### src/rtl/rbcp_reg_bank_if.sv
// RBCP local-bus and external-window signal bundle between the SiTCP core side,
// the register bank and the user logic behind the external window.
interface rbcp_reg_bank_if #(
  parameter int EXT_AW = 12
);
  logic              loc_act;
  logic [31:0]       loc_addr;
  logic [7:0]        loc_wd;
  logic              loc_we;
  logic              loc_re;
  logic              loc_ack;
  logic [7:0]        loc_rd;
  logic [EXT_AW-1:0] ext_addr;
  logic [7:0]        ext_wd;
  logic              ext_we;
  logic              ext_re;
  logic              ext_ack;
  logic [7:0]        ext_rd;

  modport slave (
    input  loc_act, loc_addr, loc_wd, loc_we, loc_re, ext_ack, ext_rd,
    output loc_ack, loc_rd, ext_addr, ext_wd, ext_we, ext_re
  );

  modport master (
    output loc_act, loc_addr, loc_wd, loc_we, loc_re, ext_ack, ext_rd,
    input  loc_ack, loc_rd, ext_addr, ext_wd, ext_we, ext_re
  );
endinterface

### src/rtl/rbcp_reg_bank.sv
// RBCP local-bus slave: a bank of 8-bit control registers plus a forwarded
// external window with an acknowledge timeout and saturating timeout counter.
module rbcp_reg_bank #(
  parameter logic [31:0] BASE_ADDR = 32'h0000_0000,
  parameter int          NREG      = 16,
  parameter logic [7:0]  VERSION   = 8'h01,
  parameter logic [31:0] EXT_BASE  = 32'h0000_1000,
  parameter int          EXT_AW    = 12,
  parameter int          TIMEOUT   = 255
) (
  input  logic              clk_i,
  input  logic              rst_ni,
  rbcp_reg_bank_if.slave    bus,
  output logic [8*NREG-1:0] reg_out_o,
  output logic              soft_rst_o,
  output logic [7:0]        to_cnt_o
);

  localparam int IW = $clog2(NREG);

  typedef enum logic [1:0] {
    IDLE     = 2'd0,
    ACK      = 2'd1,
    EXT_WAIT = 2'd2
  } state_e;

  state_e            state_q, state_d;
  logic [7:0]        regs_q [NREG];
  logic [7:0]        regs_d [NREG];
  logic              loc_ack_q, loc_ack_d;
  logic [7:0]        loc_rd_q, loc_rd_d;
  logic              soft_rst_q, soft_rst_d;
  logic [EXT_AW-1:0] ext_addr_q, ext_addr_d;
  logic [7:0]        ext_wd_q, ext_wd_d;
  logic              ext_we_q, ext_we_d;
  logic              ext_re_q, ext_re_d;
  logic              ext_is_rd_q, ext_is_rd_d;
  logic [7:0]        tcnt_q, tcnt_d;
  logic [7:0]        to_cnt_q, to_cnt_d;

  logic [31:0]       loc_off_s;
  logic [31:0]       ext_off_s;
  logic              loc_hit_s;
  logic              ext_hit_s;
  logic [IW-1:0]     loc_idx_s;
  logic              wr_s;
  logic              rd_s;

  // Region decode; offsets are taken before the range check so base+size never overflows.
  assign loc_off_s = bus.loc_addr - BASE_ADDR;
  assign ext_off_s = bus.loc_addr - EXT_BASE;
  assign loc_hit_s = (bus.loc_addr >= BASE_ADDR) && (loc_off_s < 32'(NREG));
  assign ext_hit_s = (bus.loc_addr >= EXT_BASE) && ((ext_off_s >> EXT_AW) == 32'd0);
  assign loc_idx_s = loc_off_s[IW-1:0];
  assign wr_s      = bus.loc_act & bus.loc_we;
  assign rd_s      = bus.loc_act & bus.loc_re & ~bus.loc_we;

  // Next-state and registered-output logic for the access FSM.
  always_comb begin
    state_d     = state_q;
    regs_d      = regs_q;
    loc_ack_d   = 1'b0;
    loc_rd_d    = 8'h00;
    soft_rst_d  = 1'b0;
    ext_addr_d  = ext_addr_q;
    ext_wd_d    = ext_wd_q;
    ext_we_d    = 1'b0;
    ext_re_d    = 1'b0;
    ext_is_rd_d = ext_is_rd_q;
    tcnt_d      = tcnt_q;
    to_cnt_d    = to_cnt_q;
    case (state_q)
      IDLE: begin
        if (wr_s || rd_s) begin
          if (loc_hit_s) begin
            if (wr_s) begin
              if (loc_idx_s == {IW{1'b0}}) begin
                soft_rst_d = 1'b1;
              end else begin
                regs_d[loc_idx_s] = bus.loc_wd;
              end
            end else begin
              loc_rd_d = (loc_idx_s == {IW{1'b0}}) ? VERSION : regs_q[loc_idx_s];
            end
            loc_ack_d = 1'b1;
            state_d   = ACK;
          end else if (ext_hit_s) begin
            ext_addr_d  = ext_off_s[EXT_AW-1:0];
            ext_wd_d    = bus.loc_wd;
            ext_we_d    = wr_s;
            ext_re_d    = rd_s;
            ext_is_rd_d = rd_s;
            tcnt_d      = 8'd0;
            state_d     = EXT_WAIT;
          end else begin
            state_d = IDLE;
          end
        end else begin
          state_d = IDLE;
        end
      end
      ACK: begin
        state_d = IDLE;
      end
      EXT_WAIT: begin
        if (bus.ext_ack) begin
          loc_ack_d = 1'b1;
          loc_rd_d  = ext_is_rd_q ? bus.ext_rd : 8'h00;
          state_d   = ACK;
        end else if (tcnt_q == 8'(TIMEOUT - 1)) begin
          // Abandon silently; the core turns the missing ACK into a bus error.
          tcnt_d   = 8'd0;
          to_cnt_d = (to_cnt_q == 8'hFF) ? 8'hFF : to_cnt_q + 8'd1;
          state_d  = IDLE;
        end else begin
          tcnt_d = tcnt_q + 8'd1;
        end
      end
      default: begin
        state_d = IDLE;
      end
    endcase
  end

  // State and output registers with synchronous active-low reset.
  always_ff @(posedge clk_i) begin
    if (!rst_ni) begin
      state_q     <= IDLE;
      for (int i = 0; i < NREG; i++) begin
        regs_q[i] <= 8'h00;
      end
      loc_ack_q   <= 1'b0;
      loc_rd_q    <= 8'h00;
      soft_rst_q  <= 1'b0;
      ext_addr_q  <= {EXT_AW{1'b0}};
      ext_wd_q    <= 8'h00;
      ext_we_q    <= 1'b0;
      ext_re_q    <= 1'b0;
      ext_is_rd_q <= 1'b0;
      tcnt_q      <= 8'd0;
      to_cnt_q    <= 8'd0;
    end else begin
      state_q     <= state_d;
      regs_q      <= regs_d;
      loc_ack_q   <= loc_ack_d;
      loc_rd_q    <= loc_rd_d;
      soft_rst_q  <= soft_rst_d;
      ext_addr_q  <= ext_addr_d;
      ext_wd_q    <= ext_wd_d;
      ext_we_q    <= ext_we_d;
      ext_re_q    <= ext_re_d;
      ext_is_rd_q <= ext_is_rd_d;
      tcnt_q      <= tcnt_d;
      to_cnt_q    <= to_cnt_d;
    end
  end

  for (genvar g = 0; g < NREG; g++) begin : g_reg_out
    assign reg_out_o[8*g +: 8] = regs_q[g];
  end

  assign bus.loc_ack  = loc_ack_q;
  assign bus.loc_rd   = loc_rd_q;
  assign bus.ext_addr = ext_addr_q;
  assign bus.ext_wd   = ext_wd_q;
  assign bus.ext_we   = ext_we_q;
  assign bus.ext_re   = ext_re_q;
  assign soft_rst_o   = soft_rst_q;
  assign to_cnt_o     = to_cnt_q;

endmodule

### src/flat_wrapper.sv
// flat-port wrapper written by rule: the top's interface ports become plain ports
module rbcp_reg_bank_flat 
#(
  parameter logic [31:0] BASE_ADDR = 32'h0000_0000,
  parameter int          NREG      = 16,
  parameter logic [7:0]  VERSION   = 8'h01,
  parameter logic [31:0] EXT_BASE  = 32'h0000_1000,
  parameter int          EXT_AW    = 12,
  parameter int          TIMEOUT   = 255
)
  (clk_i, rst_ni, reg_out_o, soft_rst_o, to_cnt_o, bus_loc_act, bus_loc_addr, bus_loc_wd, bus_loc_we, bus_loc_re, bus_ext_ack, bus_ext_rd, bus_loc_ack, bus_loc_rd, bus_ext_addr, bus_ext_wd, bus_ext_we, bus_ext_re);
  rbcp_reg_bank_if #(.EXT_AW(EXT_AW)) bus_i ();
  input  logic clk_i;
  input  logic rst_ni;
  output logic [8*NREG-1:0] reg_out_o;
  output logic soft_rst_o;
  output logic [7:0] to_cnt_o;
  input wire logic [$bits(bus_i.loc_act)-1:0] bus_loc_act;
  input wire logic [$bits(bus_i.loc_addr)-1:0] bus_loc_addr;
  input wire logic [$bits(bus_i.loc_wd)-1:0] bus_loc_wd;
  input wire logic [$bits(bus_i.loc_we)-1:0] bus_loc_we;
  input wire logic [$bits(bus_i.loc_re)-1:0] bus_loc_re;
  input wire logic [$bits(bus_i.ext_ack)-1:0] bus_ext_ack;
  input wire logic [$bits(bus_i.ext_rd)-1:0] bus_ext_rd;
  output wire logic [$bits(bus_i.loc_ack)-1:0] bus_loc_ack;
  output wire logic [$bits(bus_i.loc_rd)-1:0] bus_loc_rd;
  output wire logic [$bits(bus_i.ext_addr)-1:0] bus_ext_addr;
  output wire logic [$bits(bus_i.ext_wd)-1:0] bus_ext_wd;
  output wire logic [$bits(bus_i.ext_we)-1:0] bus_ext_we;
  output wire logic [$bits(bus_i.ext_re)-1:0] bus_ext_re;
  assign bus_i.loc_act = bus_loc_act;
  assign bus_i.loc_addr = bus_loc_addr;
  assign bus_i.loc_wd = bus_loc_wd;
  assign bus_i.loc_we = bus_loc_we;
  assign bus_i.loc_re = bus_loc_re;
  assign bus_i.ext_ack = bus_ext_ack;
  assign bus_i.ext_rd = bus_ext_rd;
  assign bus_loc_ack = bus_i.loc_ack;
  assign bus_loc_rd = bus_i.loc_rd;
  assign bus_ext_addr = bus_i.ext_addr;
  assign bus_ext_wd = bus_i.ext_wd;
  assign bus_ext_we = bus_i.ext_we;
  assign bus_ext_re = bus_i.ext_re;
  rbcp_reg_bank #(.BASE_ADDR(BASE_ADDR), .NREG(NREG), .VERSION(VERSION), .EXT_BASE(EXT_BASE), .EXT_AW(EXT_AW), .TIMEOUT(TIMEOUT)) u_core (.clk_i(clk_i), .rst_ni(rst_ni), .bus(bus_i), .reg_out_o(reg_out_o), .soft_rst_o(soft_rst_o), .to_cnt_o(to_cnt_o));
endmodule
### config.mk
export PLATFORM = ihp-sg13g2
export DESIGN_NAME = rbcp_reg_bank_flat
export DESIGN_NICKNAME = d
export VERILOG_FILES = /design/src/rtl/rbcp_reg_bank_if.sv /design/src/rtl/rbcp_reg_bank.sv /design/src/flat_wrapper.sv
export SDC_FILE = /design/constraint.sdc
export NUM_CORES = 1
export LEC_CHECK = 0
export BUFFER_PORTS_ARGS = -buffer_cell sg13g2_buf_2
export CAP_MARGIN = 10
export CORE_MARGIN = 20
export CORE_UTILIZATION = 30
export CTS_BUF_LIST = sg13g2_buf_4 sg13g2_buf_8
export CTS_CLUSTER_SIZE = 7
export DETAILED_ROUTE_END_ITERATION = 8
export SLEW_MARGIN = 20
export SYNTH_ARGS = -nofsm -noshare
export SYNTH_HDL_FRONTEND = slang
export SYNTH_SLANG_ARGS = --single-unit
### constraint.sdc
create_clock -name clk_i -period 1.7 [get_ports clk_i]
set_input_delay 0.425 -clock clk_i [delete_from_list [all_inputs] [get_ports clk_i]]
set_output_delay 0.425 -clock clk_i [all_outputs]
set_load 0.03 [all_outputs]
### Word level (Yosys, flattened, before mapping)

Index checks and enable logic that the tools add are counted.

| storage, ports and cells | value |
|---|---|
| register bits | 179 |
| input port bits | 54 |
| output and inout bits | 168 |
| logic and storage cells | 98 |

| cells by class | value |
|---|---|
| add/subtract/negate cells | 3 |
| $lt $le $gt $ge | 4 |
| eq/ne operators | 8 |
| multiplexer cells | 31 |
| bitwise logic cells | 12 |
| reduce and logical (&&, ||, !) cells | 13 |

Operators with widths:

| kind | count |
|---|---|
| bitwise mux 128 bit | 1 |
| 2-to-1 mux 8 bit | 15 |
| binary-select mux 8 bit (select 4 bit) | 1 |
| demux 8 bit (select 4 bit) | 1 |
| greater-or-equal comparator 32 x 13 -> 1 bit, second input constant | 1 |
| zero test 32 bit | 1 |
| < comparator 32 x 5 -> 1 bit, second input constant | 1 |
| one-hot mux 8 bit (2 select lines) | 2 |
| subtractor 32 x 13 -> 32 bit, second input constant | 1 |
| adder 8 x 1 -> 8 bit, second input constant | 2 |
| == test 8 bit, second input constant | 2 |
| AND reduction 5 bit | 3 |
| 2-to-1 mux 2 bit | 5 |
| NOT 1 bit | 8 |
| greater-or-equal comparator 5 bit, second input constant | 1 |
| < comparator 5 x 1 -> 1 bit, second input constant | 1 |
| NOT 4 -> 5 bit | 1 |
| OR reduction 5 bit | 1 |
| zero test 4 bit | 1 |
| 2-to-1 mux 1 bit | 4 |
| inequality test 2 x 1 -> 1 bit, second input constant | 2 |
| inequality test 2 bit, second input constant | 2 |
| one-hot mux 2 bit (2 select lines) | 1 |
| AND reduction 4 bit | 1 |
| 9 further kinds | 12 |

### Longest topological paths before layout

Gate-level depths: netlist of the first run.

| depth | value |
|---|---|
| depth in word-level cells | 9 |
| gate-level depth with buffers | 8 |
| mapped depth without buffers | 5 |

### Worst setup path before layout of the first run

Ideal clock, no wire load.

| timing path | value |
|---|---|
| path type | input to register |
| start point | in bus_loc_addr[18] |
| end point | reg u_core.loc_rd_q[0] (netlist: u_core.bus.loc_rd[0]) |
| library setup time | 129 ps |
| arrival time | 1,355 ps |
| required time | 1,571 ps |
| slack | 216 ps |
| stages on the path | 8 |
| path buffers | 3 |
| cell sequence | nor4_1 nand3_1 nor3_2 buf_4 buf_8 nand4_1 buf_2 o21ai_1 |

| between the ends | value |
|---|---|
| longest elaborated chain between the ends | 4 |

Ends and longest elaborated chain:

| element | line | text |
|---|---|---|
| start, declared | flat_wrapper.sv:19 | `input wire logic [$bits(bus_i.loc_addr)-1:0] bus_loc_addr;` |
| < comparator 32 x 5 -> 1 bit | rbcp_reg_bank.sv:52 | `assign loc_hit_s = (bus.loc_addr >= BASE_ADDR) && (loc_off_s < 32'(NREG));` |
| 2-to-1 mux 8 bit | rbcp_reg_bank.sv:75 | `if (loc_hit_s) begin` |
| 2-to-1 mux 8 bit | rbcp_reg_bank.sv:74 | `if (wr_s \|\| rd_s) begin` |
| one-hot mux 8 bit (2 select lines) | rbcp_reg_bank.sv:72 | `case (state_q)` |
| end signal, assigned | rbcp_reg_bank.sv:146 | `loc_rd_q <= loc_rd_d;` |
| end, declared | rbcp_reg_bank.sv:31 | `logic [7:0] loc_rd_q, loc_rd_d;` |

No other way between the ends.
A chain may end at the register's enable or synchronous reset.

### Worst setup path in the final report of the first run

| timing path | value |
|---|---|
| start point | reg u_core.tcnt_q[1] |
| end point | reg u_core.to_cnt_q[6] (netlist: u_core.to_cnt_o[6]) |

| between the ends | value |
|---|---|
| longest elaborated chain between the ends | 2 |

Ends and longest elaborated chain:

| element | line | text |
|---|---|---|
| start, declared | rbcp_reg_bank.sv:38 | `logic [7:0] tcnt_q, tcnt_d;` |
| start signal, assigned | rbcp_reg_bank.sv:153 | `tcnt_q <= tcnt_d;` |
| == test 8 bit | rbcp_reg_bank.sv:110 | `end else if (tcnt_q == 8'(TIMEOUT - 1)) begin` |
| AND reduction 3 bit (no source line) | n/a |  |
| end signal, assigned | rbcp_reg_bank.sv:154 | `to_cnt_q <= to_cnt_d;` |
| end, declared | rbcp_reg_bank.sv:39 | `logic [7:0] to_cnt_q, to_cnt_d;` |

No other way between the ends.

==> reports/results.txt, run 1 <==
post-layout minimum cycle time: 1.48 ns
max-slew violation count: 0
CTS root buffer: buf_8
diode count: 0
Pwr Density: 438 nW/um^2
Crit Path Max Fanout: 7
top routing layer in use: Metal5
Critical Path Start Type: flop
Clock Skews: 0.00741 ns
Metal3 WL: 19700 um
mux share of post-synthesis cell area: 0.196
HP Start: bus_loc_we
IO Pins: 222
Critical Path AT: 1.64 ns
Post-CTS Setup Bufs: 0
Metal4 WL: 755 um
failing checks: max-fanout violations
compound-cell area share of the yosys netlist: 0.0539
initial DRC count: 356
max_slew headroom: 0.868
final core utilization: 0.399
Max VDD drop: 5.32 mV
TAP cells: 0
most frequent cells in the layout: buf_2, dfrbpq_1, tiehi
number of global-route vias before repair: 7559
die extent in x: 273 um
Sink Count: 171
Metal2 wire length: 23300 um
Synthesis Warnings: 1
cts bufs inserted: 49
Starting Density: 0.309
die area: 74500 sq um
CP startpoint: u_core.tcnt_q[1]
Routed Antenna Nets: 0
final net count: 1349
Placeable Area: 52800 sq um
H-tree Lvls: 5
HPWL after detailed placement: 35500 um
xor/xnor share of the synthesized area: 0
main combinational cell family by area after synthesis: multiplexers
final hold vios: 0
Post-synth top flop: dfrbpq_1
library cells used by synthesis: 30
setup TNS: 0 ns
worst skew pair latency: 0.31 ns
Longest Clk Path Bufs: 3
outcome: finished with violations
Detailed Route WL: 43700 um
TritonCTS clock tree: built
Die Y: 273 um
max-fanout violation count: 1
Mapped Cells: 839
via count: 7308
Layout Area Growth over Synthesis: 29.3%
Simple-Gate Fraction of Synth Area: 0.179
Max Cap Viol: 0
CTS Hold Buffers Added: 0
Avg WL per Cell: 33.5 um
top post-synthesis cells by area: dfrbpq_1, mux2_1, and2_1, mux4_1, buf_1
P_leak: 2100 nW
# setup viols final: 0
Peak Freq: 678 MHz
Via density: 5.60
DRC errors left: 0
clock-pin transition on the worst setup and hold timing paths: 0.03 ns
post-route clock period utilization: 0.868
leading area contributor after synthesis: dfrbpq_1
unrepaired setup endpoints after global routing: false
syn avg cell area: 19.4 sq um
Rows: 60
I/O Buffers: 213
post-layout worst setup margin: 0.225 ns
cts repair resizes: 0
first-pass GRT wire length: 62200 um
Post-Syn Area: 16300 sq um
endpoint class of the critical path: flop
share of layout cells above drive strength 1: 0.240
Hold Crit Class: input port to flop
Synth top area share: 0.514
GR Overflow Total: 0
number of synthesized register bits: 171
GP Congestion: 0.539
global-route usage over all layers: 0.0765
Worst Path Required: 1.87 ns
initial antenna violation count: 0
fraction of the yosys area taken by sequential cells: 0.514
first drt pass iteration count: 5
reg2reg start: u_core.tcnt_q[1]
commonest non-fill, non-tap cell in the layout: buf_2
largest net degree at the start of global routing: 17
Least-Margin Pin Slew: 0.331 ns
Worst Setup Path Type: flop to flop
Setup WS pre-CTS: -0.0655 ns
==> cell families (layout without fill, tap and decap cells) <==
group / Yosys count / after routing
DFF: 171 / 171
other: 2 / 179
and+or+nand+nor: 322 / 322
AOI/OAI and AO/OA: 85 / 85
buffers and inverters: 108 / 396
muxes: 151 / 151
==> per-layer routing <==
metal / up-vias / GRT usage
Metal5: - / 0
Metal4: 2 / 0.000406
Metal3: 144 / 0.125
Metal2: 3366 / 0.187
Metal1: 3796 / -
==> worst max-delay path, stage by stage (launching register included) <==
cell	delay [ns]
dfrbpq_1	0.24
and4_1	0.24
nand4_1	0.20
nor4_2	0.34
nand3_1	0.15
a221oi_1	0.16
==> final cells by class <==
cell class | count | area [sq um]
timing repair buffer | 324 | 3130
clock inverter | 11 | 59.9
clock buffer | 49 | 1160
fill | 3283 | 31700
multi-input combinational | 558 | 6990
tie | 179 | 1300
sequential | 171 | 8380
inverter | 12 | 65.3
==> synthesized netlist by cell type, types with 10 or more instances <==
master and instances:
dfrbpq_1 171, and2_1 137, mux2_1 128, buf_1 66, nand2_1 64, a21oi_1 34
o21ai_1 30, nor2_1 24, mux4_1 23, a221oi_1 19, nand3_1 19, buf_2 17
nor3_1 13, inv_1 12, or3_1 11, buf_4 10, nand2b_1 10, nand4_1 10
nor2b_1 10
==> stage by stage <==
stage	power [mW]	cells	hold slack, ns	instance area (sq um)
after floorplan	5.75	1016	0.272	17600
after global placement	5.91	1244	0.280	19900
after detailed placement	5.91	1244	0.283	19900
after CTS	9.28	1304	0.254	21100
after global routing	9.51	1304	0.250	21100
final	9.24	1304	0.276	21100
==> worst paths after layout <==
check | slack (ns) | cells past startpoint | end
min reg2reg | 0.29 | 2 | u_core.bus.ext_wd[0]
max | 0.22 | 5 | u_core.to_cnt_o[6]
min | 0.28 | 2 | u_core.bus.ext_re
max reg2reg | 0.22 | 5 | u_core.to_cnt_o[6]
==> sequential cells by signal, summed over array words and instances (netlist names) <==
name / cells
u_core.bus.loc_ack: 1
u_core.reg_out_o: 120
u_core.to_cnt_o: 8
u_core.ext_is_rd_q: 1
u_core.bus.loc_rd: 8
u_core.bus.ext_re: 1
u_core.state_q: 2
u_core.bus.ext_wd: 8
u_core.bus.ext_we: 1
u_core.bus.ext_addr: 12
u_core.tcnt_q: 8
u_core.soft_rst_o: 1
==> power breakdown <==
part	switching, mW	total (mW)	internal, mW
registers	0.00451	5.46	5.46
logic	0.243	0.405	0.162
clock network	1.24	3.37	2.13
total	1.49	9.24	7.75
Note: power is estimated with default switching activity, not from simulation.
==> run 2: changes to the inputs <==
- PLACE_DENSITY_LB_ADDON: unset -> 0.1
- clock period: 1.7 -> 1.69 ns (I/O delays scaled with it)
==> run 2 against run 1 <==
The run still ends with max-fanout violations unresolved. Flip-flop and latch count is the same. Clock-buffer cell count is the same. Combinational power is essentially flat. Critical endpoint unchanged. Largest cell class unchanged. Largest power group unchanged.
==> reports/results.txt, run 2 (synthesis gave the netlist of run 1 again) <==
post-route clock period utilization: 0.891
Hold Crit Class: input port to flop
final net count: 1343
Worst Path Required: 1.86 ns
H-tree Lvls: 5
commonest non-fill, non-tap cell in the layout: buf_2
largest net degree at the start of global routing: 17
Storage cell area: 8380 sq um
cts repair resizes: 0
initial antenna violation count: 0
R2R depth: 5
endpoint class of the critical path: flop
Placeable Area: 52800 sq um
diode count: 0
sw power: 1.52 mW
Worst Setup Path Type: flop to flop
total power draw: 9.32 mW
I/O Buffers: 213
Detailed Route WL: 44100 um
max_slew headroom: 0.858
Pwr Density: 442 nW/um^2
Rows: 60
final core utilization: 0.399
CP startpoint: u_core.tcnt_q[1]
Clk pwr share: 0.367
unrepaired setup endpoints after global routing: false
TritonCTS clock tree: built
area of the multi-input gates: 6990 sq um
placed instance area: 19800 sq um
first-pass GRT wire length: 63500 um
TAP cells: 0
setup slack, reg-to-reg: 0.18 ns
via count: 7061
clock-pin transition on the worst setup and hold timing paths: 0.03 ns
setup TNS: 0 ns
Metal4 WL: 223 um
top routing layer in use: Metal4
first drt pass iteration count: 4
GR Overflow Total: 0
Power Internal: 7.79 mW
final hold vios: 0
GP Congestion: 0.526
die area: 74500 sq um
Clock Skews: 0.00837 ns
Crit Path Max Fanout: 7
max-slew violation count: 0
Peak Freq: 664 MHz
P_leak: 2090 nW
CTS root buffer: buf_8
cts bufs inserted: 49
max-fanout violation count: 1
Max stage delay on crit path: 0.35 ns
Avg WL per Cell: 34.0 um
CP delay by family, top: simple AND/OR/NAND/NOR gates
Die Y: 273 um
Critical Path Start Type: flop
Longest Clk Path Bufs: 3
worst skew pair latency: 0.31 ns
Gate power share: 0.043
most frequent cells in the layout: buf_2, dfrbpq_1, tiehi
# setup viols final: 0
Layout Area Growth over Synthesis: 29.3%
switching share of power: 0.163
CTS Hold Buffers Added: 0
IO Pins: 222
Via density: 5.44
outcome: finished with violations
Post-CTS Setup Bufs: 0
global-route usage over all layers: 0.0779
FF-to-FF End: u_core.to_cnt_o[6]
post-layout minimum cycle time: 1.51 ns
Least-Margin Pin Slew: 0.357 ns
die extent in x: 273 um
fillers: 3328
slowest cell on the critical path: nor4_2
HPWL after detailed placement: 35000 um
Metal2 wire length: 23600 um
Starting Density: 0.309
failing checks: max-fanout violations
Final Cell Area: 21100 sq um
reg2reg start: u_core.tcnt_q[1]
share of layout cells above drive strength 1: 0.244
DRC errors left: 0
CP Depth: 5
Max Cap Viol: 0
CP Buf/Inv Count: 0
Flop pwr share: 0.590
Metal3 WL: 20300 um
Critical Path AT: 1.67 ns
Max VDD drop: 12.0 mV
number of global-route vias before repair: 7739
crit path capture: u_core.to_cnt_o[6]
Routed Antenna Nets: 0
cell chain of the critical path: and4_1 > nand4_1 > nor4_2 > nand3_1 > a221oi_1
Sink Count: 171
initial DRC count: 250
max FFs per register: 120
==> run 2: changes by cell type in the layout (fill, tap and decap cells not counted) <==
cell and change:
buf_4 +4, buf_1 -10
==> run 2: per-stage QoR <==
| step | cells | hold slack [ns] | setup WS, ns |
|---|---|---|---|
| after floorplan | 1016 | 0.272 | 0.209 |
| after global placement | 1238 | 0.283 | 0.0264 |
| after detailed placement | 1238 | 0.287 | 0.0118 |
| after CTS | 1298 | 0.242 | 0.223 |
| after global routing | 1298 | 0.237 | 0.116 |
| final | 1298 | 0.271 | 0.184 |
==> run 2: layout make-up <==
cell class / instances / area share
Sequential cell: 171 / 0.398
Multi-Input combinational cell: 558 / 0.332
Timing Repair Buffer: 318 / 0.148
Tie cell: 179 / 0.0617
Clock buffer: 49 / 0.0549
Inverter: 12 / 0.00310
Clock inverter: 11 / 0.00284
==> run 2: layer usage <==
| layer | global-route usage | up-vias |
|---|---|---|
| Metal5 | 0 | - |
| Metal4 | 0.000464 | 0 |
| Metal3 | 0.130 | 44 |
| Metal2 | 0.187 | 3233 |
| Metal1 | - | 3784 |
==> run 2: worst min path at each step <==
stage	end	cells past startpoint	slack, ns	start
floorplan	u_core.ext_is_rd_q	2	0.27	u_core.ext_is_rd_q
global placement	u_core.bus.ext_addr[10]	2	0.28	u_core.bus.ext_addr[10]
detailed placement	u_core.bus.ext_addr[4]	2	0.29	u_core.bus.ext_addr[4]
CTS	u_core.bus.ext_re	2	0.24	bus_loc_we
global route	u_core.bus.ext_re	2	0.24	bus_loc_we
finish	u_core.bus.ext_re	2	0.27	bus_loc_we
==> run 2: power by group through the flow <==
stage               sequential [mW]  combinational (mW)  clock (mW)
global route                   5.49               0.451        3.67
CTS                            5.49               0.404        3.48
floorplan                      5.54               0.246           0
detailed placement             5.54               0.404           0
global placement               5.54               0.403           0
finish                         5.49               0.404        3.42
==> run 2: worst reg2reg max path, stage delays in order, from the launching register on <==
cell and delay [ns]:
dfrbpq_1 0.24, and4_1 0.25, nand4_1 0.24, nor4_2 0.35, nand3_1 0.14, a221oi_1 0.16
==> run 3: changes to the inputs <==
- BUFFER_PORTS_ARGS: -buffer_cell sg13g2_buf_2 -> -buffer_cell sg13g2_buf_4
==> run 3 against run 2 <==
The flow still finishes with violations (max-fanout violations). Clock skew is 0.0022 ns lower. Register-to-register slack better by 0.03 ns. Clock-buffer cell count unchanged. Maximum frequency grew 1.8%. Non-clock buffer count increased by 2. Clock power about the same. Sequential share of layout area fell by 2.0 points.
==> reports/results.txt, run 3 (synthesis gave the netlist of run 1 again) <==
post-layout minimum cycle time: 1.48 ns
Post-CTS Setup Bufs: 0
initial DRC count: 213
Starting Density: 0.309
area of the multi-input gates: 6990 sq um
max-slew violation count: 0
Clock Skews: 0.00621 ns
Rows: 60
HPWL after detailed placement: 35100 um
# setup viols final: 0
largest net degree at the start of global routing: 17
IO Pins: 222
Avg WL per Cell: 34.1 um
CTS root buffer: buf_8
Worst Path Required: 1.85 ns
final net count: 1345
final hold vios: 0
Routed Antenna Nets: 0
Via density: 5.39
Metal4 WL: 320 um
most frequent cells in the layout: buf_4, dfrbpq_1, tiehi
Metal3 WL: 20600 um
endpoint class of the critical path: flop
cts repair resizes: 0
setup TNS: 0 ns
CTS Hold Buffers Added: 0
Placeable Area: 52800 sq um
die area: 74500 sq um
Detailed Route WL: 44300 um
GR Overflow Total: 0
WHS: 0.268 ns
outcome: finished with violations
placed cells: 1240
Die Y: 273 um
Pwr Density: 422 nW/um^2
global-route usage over all layers: 0.0782
via count: 7002
cts bufs inserted: 49
Metal2 wire length: 23400 um
fillers: 3235
failing checks: max-fanout violations
die extent in x: 273 um
unrepaired setup endpoints after global routing: false
I/O Buffers: 213
commonest non-fill, non-tap cell in the layout: buf_4
non-filler instance count after layout: 1300
initial antenna violation count: 0
Critical Path Start Type: flop
Max Cap Viol: 0
Storage cell area: 8380 sq um
Crit Path Max Fanout: 7
diode count: 0
Layout Area Growth over Synthesis: 36.0%
Hold Crit Class: input port to flop
number of global-route vias before repair: 7610
TritonCTS clock tree: built
GP Congestion: 0.528
first-pass GRT wire length: 63600 um
Least-Margin Pin Slew: 0.383 ns
first drt pass iteration count: 4
Worst Setup Path Type: flop to flop
Max VDD drop: 9.04 mV
post-route clock period utilization: 0.875
DRC errors left: 0
TAP cells: 0
Longest Clk Path Bufs: 3
share of layout cells above drive strength 1: 0.245
Critical Path AT: 1.64 ns
worst skew pair latency: 0.31 ns
P_leak: 2060 nW
max FFs per register: 120
clock-pin transition on the worst setup and hold timing paths: 0.03 ns
Peak Freq: 676 MHz
H-tree Lvls: 5
Sink Count: 171
max_slew headroom: 0.847
max-fanout violation count: 1
run 3: cell type report:
| cell class | instances | area share |
|---|---|---|
| Sequential cell | 171 | 0.378 |
| Multi-Input combinational cell | 558 | 0.315 |
| Clock buffer | 49 | 0.0522 |
| Timing Repair Buffer | 320 | 0.190 |
| Tie cell | 179 | 0.0587 |
| Inverter | 12 | 0.00295 |
| Clock inverter | 11 | 0.00270 |
run 3: path summary, 6_finish.rpt:
check / startpoint / end / slack [ns] / cells after the start
worst min register to register: u_core.ext_is_rd_q / u_core.ext_is_rd_q / 0.29 / 2
worst min-delay path: bus_loc_we / u_core.bus.ext_re / 0.27 / 2
worst max-delay path: u_core.tcnt_q[1] / u_core.to_cnt_o[6] / 0.21 / 5
worst max register to register: u_core.tcnt_q[1] / u_core.to_cnt_o[6] / 0.21 / 5
run 3: worst max-delay path, cell delays in order (launching register included):
cell	delay (ns)
dfrbpq_1	0.24
and4_1	0.24
nand4_1	0.19
nor4_2	0.34
nand3_1	0.15
a221oi_1	0.17
run 3: power by group:
group,total [mW],internal (mW),switching [mW]
combinational,0.428,0.185,0.243
sequential,5.49,5.49,0.00532
clock,3.43,2.14,1.28
total,9.35,7.82,1.53
run 3: metrics by stage:
stage | power (mW) | setup slack [ns] | cell area (sq um) | utilization
floorplan | 5.79 | 0.209 | 17600 | -
global placement | 5.97 | -0.0156 | 20900 | 0.396
detailed placement | 5.97 | -0.0294 | 20900 | 0.396
CTS | 9.42 | 0.217 | 22100 | 0.419
global route | 9.64 | 0.119 | 22100 | 0.419
finish | 9.35 | 0.211 | 22100 | 0.419
run 3: per-layer routing:
metal	up-vias	global-route usage	share of wire
Metal5	-	0	0
Metal1	3784	-	-
Metal4	0	0	0.0072
Metal2	3169	0.187	0.53
Metal3	49	0.131	0.46
